### config.mk
export PLATFORM = asap7
export DESIGN_NAME = rf_write_arbiter
export DESIGN_NICKNAME = d
export VERILOG_FILES = /design/src/rtl/rf_write_arbiter.sv
export SDC_FILE = /design/constraint.sdc
export NUM_CORES = 1
export LEC_CHECK = 0
export ABC_AREA = 1
export BUFFER_PORTS_ARGS = -buffer_cell BUFx2_ASAP7_75t_R
export CAP_MARGIN = 40
export CORE_AREA = 1 1 17.9 18.1
export CORNER = TC
export CTS_BUF_LIST = BUFx8_ASAP7_75t_R
export DETAILED_ROUTE_END_ITERATION = 8
export DIE_AREA = 0 0 18.9 19.1
export PLACE_DENSITY = 0.57
export SYNTH_ARGS = -nofsm -noshare
export SYNTH_HDL_FRONTEND = slang
export SYNTH_SLANG_ARGS = --single-unit
### constraint.sdc
# times in ps, capacitances in fF
create_clock -name clk -period 940 [get_ports clk]
set_clock_uncertainty 15 [all_clocks]
set_input_delay 47 -clock clk [delete_from_list [all_inputs] [get_ports clk]]
set_output_delay 47 -clock clk [all_outputs]
set_load 2 [all_outputs]
### src/rtl/rf_write_arbiter.sv
`default_nettype none
// ============================================================================
// Module      : rf_write_arbiter
// Description : Shares the GRF single write port between the in-order WB
//               stage (always wins, zero latency) and a deferred-result
//               requester queued through a small FIFO. Deferred entries are
//               drained in order on cycles where WB leaves the port idle.
//               Exports a pending-register mask and a starvation stall
//               request to the hazard unit, plus a sticky conflict flag.
// Ports       : clk, reset (async, active-high)
//               wb_en_in/wb_addr_in/wb_data_in        - WB write request
//               aux_valid_in/aux_addr_in/aux_data_in  - deferred write offer
//               aux_ready_out                         - FIFO accepts an entry
//               rf_we_out/rf_addr_out/rf_data_out     - GRF write port
//               pending_mask_out                      - registers with queued writes
//               stall_req_out                         - ask pipeline to bubble WB
//               conflict_out                          - sticky protocol error
// Revision    : 1.0 - initial release
// ============================================================================
module rf_write_arbiter #(
  parameter int AUX_DEPTH    = 2,
  parameter int STARVE_LIMIT = 4
) (
  input  logic        clk,
  input  logic        reset,
  input  logic        wb_en_in,
  input  logic [4:0]  wb_addr_in,
  input  logic [31:0] wb_data_in,
  input  logic        aux_valid_in,
  input  logic [4:0]  aux_addr_in,
  input  logic [31:0] aux_data_in,
  output logic        aux_ready_out,
  output logic        rf_we_out,
  output logic [4:0]  rf_addr_out,
  output logic [31:0] rf_data_out,
  output logic [31:0] pending_mask_out,
  output logic        stall_req_out,
  output logic        conflict_out
);

  localparam int         c_PTR_W = (AUX_DEPTH > 1) ? $clog2(AUX_DEPTH) : 1;
  localparam int         c_CNT_W = c_PTR_W + 1;
  localparam logic [c_CNT_W-1:0] c_FULL  = c_CNT_W'(AUX_DEPTH);
  localparam logic [3:0]         c_LIMIT = 4'(STARVE_LIMIT);

  logic [4:0]         r_addr_q [AUX_DEPTH];
  logic [31:0]        r_data_q [AUX_DEPTH];
  logic [c_PTR_W-1:0] r_rd_ptr;
  logic [c_PTR_W-1:0] r_wr_ptr;
  logic [c_CNT_W-1:0] r_count;
  logic [3:0]         r_starve;
  logic               r_stall;
  logic               r_conflict;

  logic               w_wb_active;
  logic               w_empty;
  logic               w_full;
  logic               w_accept;
  logic               w_push;
  logic               w_pop;
  logic [c_CNT_W-1:0] w_count_next;
  logic [3:0]         w_starve_next;
  logic [31:0]        w_pending;

  assign w_wb_active   = wb_en_in && (wb_addr_in != 5'd0);
  assign w_empty       = (r_count == '0);
  assign w_full        = (r_count == c_FULL);
  // Ready is based on the registered count only, so a same-cycle pop never
  // opens a slot and there is no combinational path from WB to ready.
  assign aux_ready_out = !w_full && !reset;
  assign w_accept      = aux_valid_in && aux_ready_out;
  // Writes to r0 complete the handshake but are dropped.
  assign w_push        = w_accept && (aux_addr_in != 5'd0);
  assign w_pop         = !w_wb_active && !w_empty;

  always_comb begin
    w_count_next = r_count;
    case ({w_push, w_pop})
      2'b10:   w_count_next = r_count + 1'b1;
      2'b01:   w_count_next = r_count - 1'b1;
      default: w_count_next = r_count;
    endcase
  end

  always_comb begin
    w_starve_next = r_starve;
    if (w_pop || (w_count_next == '0)) begin
      w_starve_next = 4'd0;
    end else if (!w_empty && w_wb_active && (r_starve != c_LIMIT)) begin
      w_starve_next = r_starve + 4'd1;
    end
  end

  // Mask covers only the live window [rd_ptr, rd_ptr+count) of the ring.
  always_comb begin
    w_pending = '0;
    for (int i = 0; i < AUX_DEPTH; i++) begin
      if (c_CNT_W'(i) < r_count) begin
        w_pending[r_addr_q[r_rd_ptr + c_PTR_W'(i)]] = 1'b1;
      end
    end
    w_pending[0] = 1'b0;
  end

  always_comb begin
    rf_we_out   = 1'b0;
    rf_addr_out = 5'd0;
    rf_data_out = 32'd0;
    if (w_wb_active) begin
      rf_we_out   = 1'b1;
      rf_addr_out = wb_addr_in;
      rf_data_out = wb_data_in;
    end else if (!w_empty) begin
      rf_we_out   = 1'b1;
      rf_addr_out = r_addr_q[r_rd_ptr];
      rf_data_out = r_data_q[r_rd_ptr];
    end
  end

  // Entry storage needs no reset; validity is tracked by the count.
  always_ff @(posedge clk) begin
    if (w_push) begin
      r_addr_q[r_wr_ptr] <= aux_addr_in;
      r_data_q[r_wr_ptr] <= aux_data_in;
    end
  end

  always_ff @(posedge clk or posedge reset) begin
    if (reset) begin
      r_rd_ptr   <= '0;
      r_wr_ptr   <= '0;
      r_count    <= '0;
      r_starve   <= 4'd0;
      r_stall    <= 1'b0;
      r_conflict <= 1'b0;
    end else begin
      if (w_push) r_wr_ptr <= r_wr_ptr + 1'b1;
      if (w_pop)  r_rd_ptr <= r_rd_ptr + 1'b1;
      r_count    <= w_count_next;
      r_starve   <= w_starve_next;
      r_stall    <= (w_starve_next == c_LIMIT);
      // WB hitting a queued register means the hazard unit failed; the WB
      // write still goes through, only the flag records it.
      r_conflict <= r_conflict | (w_wb_active && w_pending[wb_addr_in]);
    end
  end

  assign pending_mask_out = w_pending;
  assign stall_req_out    = r_stall;
  assign conflict_out     = r_conflict;

endmodule
`default_nettype wire

==> results of run 1 <==
report_power, final:
part / internal (mW) / switching (mW)
clock network: 0.0371 / 0.0438
registers: 0.197 / 0.0476
logic: 0.176 / 0.253
synth_stat cells, types with 2 or more instances:
library cell | count | area [sq um]
OAI21x1 | 42 | 4.90
BUFx6f | 2 | 0.292
OAI22x1 | 5 | 0.729
AO21x1 | 124 | 10.8
NAND2x1 | 39 | 3.41
NAND2x2 | 14 | 2.04
AO22x1 | 34 | 4.46
DFFHQNx1 | 74 | 21.6
AND2x2 | 4 | 0.350
BUFx12f | 4 | 1.05
XOR2x2 | 4 | 0.642
OR3x1 | 2 | 0.175
AOI21x1 | 17 | 1.98
NAND3x1 | 22 | 3.53
NOR2x2 | 2 | 0.292
INVx1 | 69 | 3.02
DFFASRHQNx1 | 10 | 3.79
NOR2x1 | 180 | 15.7
INVx2 | 4 | 0.233
OR2x2 | 12 | 1.05
OA21x2 | 2 | 0.204
BUFx2 | 33 | 2.41
AND3x1 | 4 | 0.350
area by class of cell:
type | count | area [sq um]
multi-input cells | 512 | 51.5
flip-flops and latches | 84 | 25.4
repair buffers | 192 | 14.8
well taps | 126 | 3.67
tie cells | 11 | 0.481
clock inverters | 7 | 1.08
clock buffers | 9 | 1.57
fillers | 1437 | 185
inverters | 75 | 3.44
path summary, 6_finish.rpt:
kind	slack, ps	cells after the start	from	end
max	337	9	r_rd_ptr$_DFFE_PP0P_	pending_mask_out[22]
min	2	2	aux_addr_in[0]	r_addr_q[0][0]$_DFFE_PP_
max reg2reg	394	12	r_rd_ptr$_DFFE_PP0P_	conflict_out$_DFF_PP0_
min reg2reg	47	1	conflict_out$_DFF_PP0_	conflict_out$_DFF_PP0_
max in group asynchronous	871	3	reset	r_rd_ptr$_DFFE_PP0P_
min in group asynchronous	14	3	reset	r_starve[0]$_DFF_PP0_
per-layer routing:
metal,vias to the layer above,track usage (%),part of all wire [%]
M1,2655,-,-
M6,0,0,0
M4,66,2.58,8.8
M2,3347,15.5,44
M7,-,0,0
M5,0,1.59,3.1
M3,309,11.9,44
cell families (layout without fill, tap and decap cells):
kind of cell,count (synthesis),in the layout,share of synthesized area [%]
buffers and inverters,115,283,8.63
other,2,11,0.104
DFF,84,84,30.1
xor gates and xnor gates,5,5,0.952
AOI/OAI and AO/OA,225,225,27.6
and+or+nand+nor,282,282,32.6
state kept, by name (all words and copies together), names as in the netlist:
signal / count
stall_req_out: 1
r_wr_ptr: 1
conflict_out: 1
r_data_q: 64
r_rd_ptr: 1
r_addr_q: 10
r_starve: 4
r_count: 2
timing repair:
action	in CTS	in global routing
setup endpoints to repair	0	0
hold buffers	36	1
endpoints found under the hold margin	80	2
==> flow_summary.json, run 1 <==
{
  "worstPathArrival_ps": 541,
  "powerDensity_mw_per_mm2": 7400,
  "crit_top_cell": "NAND2x1",
  "dr.pass1.iters": 3,
  "clk_path_buf_depth": 2,
  "cp_num_buf_inv": 4,
  "crit_type": "flip-flop to output pin",
  "async_flop_share_pct": 11.9,
  "cts_setup_buffers": 0,
  "post-route-util_pct": 35.6,
  "gp_congestion": 0.552,
  "holdWs_ps": 2.38,
  "cts.sinks": 84,
  "die_x_um": 18.9,
  "dpl_cell_area_sq_um": 96.7,
  "final_cell_count_no_fill": 1016,
  "yosys_warnings": 1,
  "diodes": 0,
  "wl_m2_um": 839,
  "fin_setup_tns_ps": 0,
  "finalHoldViolCount": 0,
  "htree_levels": 3,
  "fmax_ghz": 1.66,
  "critPathMaxStageDelay_ps": 123,
  "crit_slowest_cell": "DFFASRHQNx1",
  "floorplan.initialDensity_pct": 29.4,
  "fin_nets": 963,
  "vias": 6377,
  "core_sq_um": 287,
  "yosys.cell_types.count": 33,
  "maxCapViolCount": 0,
  "hold_path_class": "input port to flip-flop",
  "clock_latency_ps": 55,
  "period_share_pct": 64.1,
  "final_cell_mix": "BUFx2, NOR2x1, AO21x1, DFFHQNx1, INVx1",
  "area.growth.synth_to_final_pct": 21.0,
  "die_h_um": 19.1,
  "place_inst": 963,
  "wl_m3_um": 846,
  "stdcell_area_sq_um": 102,
  "syn_area_sq_um": 84.3,
  "grt_setup_unrepaired": "no",
  "seq_area_frac_synth_pct": 30.1,
  "path_max_fanout": 72,
  "critical_path_required_ps": 878,
  "setup_viol": 0,
  "clockRootBuffer": "BUFx8",
  "cp_top_family": "buffers and inverters",
  "grt_pass1_wl_um": 2980,
  "path_clk_slew_ps": 19,
  "ioPinCount": 151,
  "p_leak_nw": 79.3,
  "numCtsBuffers": 9,
  "dp_hpwl_um": 1460,
  "critPathCaptureType": "output pin",
  "final_common_cell": "BUFx2",
  "port_buffers": 149,
  "irDropWorstVdd_mv": 1.94,
  "drc": 0,
  "grt_pass1_vias": 5836,
  "rows": 63,
  "wire_per_inst_um": 1.88,
  "worst_slew_pin_slew_ps": 192,
  "drt-total-wl_um": 1910,
  "grt_use_total_pct": 6.45,
  "cts_resized": 0,
  "grt_overflow": 0,
  "setup_ws_ps": 337,
  "dp_slack_ps": 413,
  "critPathLaunchType": "flip-flop",
  "via_per_inst": 6.28,
  "period_needed_ps": 603,
  "slew_violations": 0,
  "relSlewSlack_pct": 40.1,
  "drive_above_1_share_pct": 28.7,
  "crit_chain": "BUFx6f > INVx5 > NAND2x1 > NAND2x1 > NOR2x2 > NAND2x1 > INVx1 > AO21x1 > BUFx2",
  "m4_length_um": 168,
  "grt_max_degree": 73,
  "outcome": "finished clean",
  "antenna_left": 0,
  "power.total_uw": 755,
  "ys_seq_elements": 84,
  "drt_iter0_drc": 107,
  "synthFlopType": "DFFHQNx1",
  "syn_area_per_cell_sq_um": 0.118,
  "dieArea_sq_um": 361,
  "cts_tree": "built",
  "synthCells": 713
}
No activity file was read; power rests on OpenSTA's default activity.
==> run 2: changes to the inputs <==
Clock period 940 ps to 615 ps, I/O delays scaled along.
==> run 2 against run 1 <==
  * Combinational power is 54% higher
  * Total power is 53% higher
  * Global-route usage is 0.072 points higher
  * Non-clock buffer count is 35 higher
  * Worst setup slack worse by 180 ps
  * Die area stayed put
==> flow_summary.json, run 2 (same netlist as run 1, synthesis figures left out) <==
{
  "largest_reg_flops": 64,
  "clockRootBuffer": "BUFx8",
  "core_sq_um": 287,
  "worstPathArrival_ps": 408,
  "port_buffers": 149,
  "fin_setup_tns_ps": 0,
  "cts_resized": 0,
  "critical_path_required_ps": 569,
  "seq_area_sq_um": 25.4,
  "dpl_cell_area_sq_um": 96.0,
  "nFillCells": 1516,
  "setup_ws_ps": 161,
  "path_max_fanout": 60,
  "grt_pass1_vias": 6129,
  "p_leak_nw": 80.1,
  "area.growth.synth_to_final_pct": 23.7,
  "diodes": 0,
  "fin_nets": 998,
  "die_x_um": 18.9,
  "grt_pass1_wl_um": 3040,
  "post-route-util_pct": 36.4,
  "dieArea_sq_um": 361,
  "irDropWorstVdd_mv": 2.65,
  "stdcell_area_sq_um": 104,
  "period_needed_ps": 454,
  "grt_max_degree": 61,
  "grt_overflow": 0,
  "dr.pass1.iters": 4,
  "dp_slack_ps": 161,
  "grt_setup_unrepaired": "no",
  "vias": 6459,
  "cts_tree": "built",
  "critPathCaptureType": "output pin",
  "die_h_um": 19.1,
  "floorplan.initialDensity_pct": 29.4,
  "relSlewSlack_pct": 51.9,
  "powerDensity_mw_per_mm2": 11100,
  "power.total_mw": 1.16,
  "hold_path_class": "input port to flip-flop",
  "period_share_pct": 73.8,
  "fmax_ghz": 2.20,
  "top_register": "r_data_q",
  "setup_viol": 0,
  "final_common_cell": "BUFx2",
  "cts.sinks": 84,
  "slew_violations": 0,
  "clk_path_buf_depth": 2,
  "htree_levels": 3,
  "via_per_inst": 6.15,
  "maxCapViolCount": 0,
  "drt-total-wl_um": 1910,
  "grt_use_total_pct": 6.52,
  "finalHoldViolCount": 0,
  "gp_congestion": 0.548,
  "reg_top3": "r_data_q (64), r_addr_q (10), r_starve (4)",
  "antenna_left": 0,
  "critPathLaunchType": "flip-flop",
  "drt_iter0_drc": 86,
  "crit_type": "flip-flop to output pin",
  "outcome": "finished clean",
  "final_cell_mix": "BUFx2, NOR2x1, AO21x1, DFFHQNx1, INVx1",
  "multi_input_area_sq_um": 51.5,
  "worst_slew_pin_slew_ps": 154,
  "clock_latency_ps": 56,
  "ioPinCount": 151,
  "wire_per_inst_um": 1.81,
  "numCtsBuffers": 9,
  "rows": 63,
  "dp_hpwl_um": 1460,
  "drive_above_1_share_pct": 31.4,
  "path_clk_slew_ps": 20,
  "drc": 0
}
==> run 2: power breakdown <==
group | switching [mW] | total [mW] | internal [mW] | leakage [nW]
sequential | 0.0668 | 0.368 | 0.302 | 18.7
combinational | 0.392 | 0.660 | 0.268 | 58.2
clock | 0.0678 | 0.130 | 0.0622 | 3.24
total | 0.526 | 1.16 | 0.632 | 80.1
==> run 2: timing repair <==
action / in CTS / in global routing
setup buffers: 0 / 0
hold buffers: 73 / 0
hold endpoints to repair: 85 / 0
==> run 2: through the flow <==
stage                     instances  hold WS (ps)
after CTS                      1051         0.144
after global placement          962          40.9
final                          1051         0.992
after floorplan                 722          16.8
after detailed placement        962          41.0
after global routing           1051         0.327
==> run 2: critical path, stage by stage, from the launching register on <==
cell and delay (ps):
DFFASRHQNx1 65, BUFx10 45, INVx5 32, NAND2x1 15
NAND2x1 40, NOR2x2 27, NAND2x1 39, INVx1 27
AO21x1 26, BUFx2 22
==> run 2: path summary, 6_finish.rpt <==
path                                             to  slack (ps)                   start  depth (start not counted)
max in group asynchronous      r_count[1]$_DFF_PP0_         547                   reset                          4
max                            pending_mask_out[20]         161    r_rd_ptr$_DFFE_PP0P_                          9
min reg2reg                  conflict_out$_DFF_PP0_          44  conflict_out$_DFF_PP0_                          1
max reg2reg                  conflict_out$_DFF_PP0_         205    r_rd_ptr$_DFFE_PP0P_                         13
min in group asynchronous    conflict_out$_DFF_PP0_          12                   reset                          4
min                        r_addr_q[1][4]$_DFFE_PP_           1          aux_addr_in[4]                          3
==> run 2: routing by layer <==
metal / global-route usage [%] / vias up / wire, um
M1: - / 2725 / -
M2: 15.3 / 3356 / 831
M3: 12.5 / 314 / 861
M4: 2.66 / 64 / 164
M5: 1.43 / 0 / 49
M6: 0 / 0 / 0
M7: 0 / - / 0
==> run 2: final cells by class <==
type | count | share of cell area [%]
flip-flops and latches | 84 | 24.3
clock inverters | 6 | 1.05
repair buffers | 227 | 16.2
well taps | 126 | 3.53
tie cells | 11 | 0.462
inverters | 75 | 3.30
multi-input cells | 512 | 49.5
clock buffers | 10 | 1.68
==> run 3: changes to the inputs <==
Settings changed: PLACE_DENSITY 0.57 to 0.58.
Clock period 615 ps to 378 ps, I/O delays scaled along.
==> run 3 against run 2 <==
  * Worst setup slack got worse by 160 ps
  * Worst hold slack better by 0.71 ps
  * Register-to-register slack got worse by 200 ps
  * Cell count up 7.2%
  * Design area up 10%
  * Global-route usage grew 0.32 points
  * Die area stayed put
  * Non-clock buffer count increased by 76
  * Sequential cell count is the same
  * Largest power group unchanged
==> flow_summary.json, run 3 (same netlist as run 1, synthesis figures left out) <==
{
  "crit_chain": "BUFx3 > BUFx6f > INVx6 > BUFx12f > NAND2x2 > AOI21x1 > NAND2x2 > NOR2x1 > AO21x1 > BUFx3",
  "final_cell_mix": "BUFx2, NOR2x1, AO21x1, DFFHQNx1, INVx1",
  "critPathMaxStageDelay_ps": 60,
  "irDropWorstVdd_mv": 5.16,
  "rows": 63,
  "gp_congestion": 0.538,
  "final_cell_count_no_fill": 1127,
  "htree_levels": 3,
  "place_inst": 972,
  "min_path_cells": 4,
  "clk_path_buf_depth": 2,
  "antenna_left": 0,
  "cp_num_buf_inv": 5,
  "cp_top_family": "buffers and inverters",
  "slew_violations": 0,
  "drt_iter0_drc": 96,
  "wl_m3_um": 951,
  "drc": 0,
  "path_max_fanout": 7,
  "largest_reg_flops": 64,
  "ioPinCount": 151,
  "grt_max_degree": 75,
  "numCtsBuffers": 9,
  "period_needed_ps": 377,
  "hold_path_class": "input port to flip-flop",
  "floorplan.initialDensity_pct": 29.4,
  "worst_slew_pin_slew_ps": 116,
  "core_sq_um": 287,
  "dr.pass1.iters": 3,
  "relSlewSlack_pct": 63.8,
  "maxCapViolCount": 0,
  "crit_slowest_cell": "DFFASRHQNx1",
  "outcome": "finished clean",
  "vias": 6962,
  "wl_m2_um": 865,
  "dieArea_sq_um": 361,
  "grt_pass1_vias": 6384,
  "critPathCaptureType": "output pin",
  "clockRootBuffer": "BUFx8",
  "wire_per_inst_um": 1.84,
  "path_clk_slew_ps": 21,
  "die_x_um": 18.9,
  "grt_setup_unrepaired": "yes",
  "worstPathArrival_ps": 343,
  "powerDensity_mw_per_mm2": 19100,
  "grt_pass1_wl_um": 3180,
  "final_common_cell": "BUFx2",
  "top_register": "r_data_q",
  "reg_top3": "r_data_q (64), r_addr_q (10), r_starve (4)",
  "drive_above_1_share_pct": 39.4,
  "p_leak_nw": 97.0,
  "crit_type": "flip-flop to output pin",
  "cp.depth": 10,
  "stdcell_area_sq_um": 115,
  "fin_setup_tns_ps": 0,
  "port_buffers": 149,
  "drt-total-wl_um": 2070,
  "cts.sinks": 84,
  "fin_nets": 1074,
  "maxUsedRoutingLayer": "M5",
  "setup_viol": 0,
  "diodes": 0,
  "grt_use_total_pct": 6.84,
  "critical_path_required_ps": 344,
  "critPathLaunchType": "flip-flop",
  "m4_length_um": 189,
  "dpl_cell_area_sq_um": 97.3,
  "dp_hpwl_um": 1490,
  "via_per_inst": 6.18,
  "grt_overflow": 0,
  "area.growth.synth_to_final_pct": 36.4,
  "die_h_um": 19.1,
  "finalHoldViolCount": 0,
  "fmax_ghz": 2.66,
  "cts_tree": "built",
  "worst-r2r-cell-count": 15,
  "clock_latency_ps": 55,
  "period_share_pct": 99.6
}
## run 3: worst paths after layout
kind | slack, ps | endpoint | startpoint
max | 1 | pending_mask_out[12] | r_rd_ptr$_DFFE_PP0P_
min | 2 | r_data_q[0][8]$_DFFE_PP_ | aux_data_in[8]
max reg2reg | 3 | conflict_out$_DFF_PP0_ | r_rd_ptr$_DFFE_PP0P_
min reg2reg | 50 | conflict_out$_DFF_PP0_ | conflict_out$_DFF_PP0_
max in group asynchronous | 321 | r_starve[2]$_DFF_PP0_ | reset
min in group asynchronous | 6 | conflict_out$_DFF_PP0_ | reset
## run 3: cell type report
class / instances / area [sq um]
Fill cell: 1424 / 172
Clock buffer: 9 / 1.57
Tie cell: 11 / 0.481
Multi-Input combinational cell: 512 / 54.1
Clock inverter: 7 / 0.904
Timing Repair Buffer: 303 / 25.4
Tap cell: 126 / 3.67
Sequential cell: 84 / 25.4
Inverter: 75 / 3.47
## run 3: timing repair
action | CTS | global route
cloned | 2 | 1
pin swaps | 9 | 38
hold buffers | 81 | 0
setup buffers | 16 | 39
endpoints found under the setup margin | 30 | 43
gates resized for setup | 10 | 50
endpoints found under the hold margin | 85 | 0
## run 3: per-stage QoR
stage / setup WS [ps] / total power [mW] / util, % / hold slack (ps)
after global routing: -13.1 / 2.28 / 40.1 / 0.0738
final: 1.40 / 2.19 / 40.1 / 1.70
after floorplan: 36.8 / 1.54 / - / 4.93
after detailed placement: 11.5 / 1.71 / 34.0 / 30.6
after CTS: -4.26 / 1.99 / 37.7 / 0.261
after global placement: 15.5 / 1.69 / 33.8 / 30.4
## run 3: worst register-to-register path, stage by stage, from the launching register on
cell and delay, ps:
DFFASRHQNx1 62, BUFx3 28, BUFx6f 21, INVx6 11
BUFx12f 22, NAND2x2 10, AOI21x1 26, NAND2x2 30
BUFx3 31, OAI22x1 17, OAI21x1 15, NOR2x1 14
NOR2x1 15, NOR2x1 16, OAI21x1 13, NAND3x1 13
## run 3: per-layer routing
metal	up-vias	GRT usage, %
M1	2866	-
M2	3628	15.9
M3	393	13.2
M4	75	2.76
M5	0	1.55
M6	0	0
M7	-	0
## run 3: power breakdown
| part | switching [mW] | internal (mW) |
|---|---|---|
| Clock | 0.110 | 0.0931 |
| Combinational | 0.759 | 0.629 |
| Sequential | 0.109 | 0.491 |
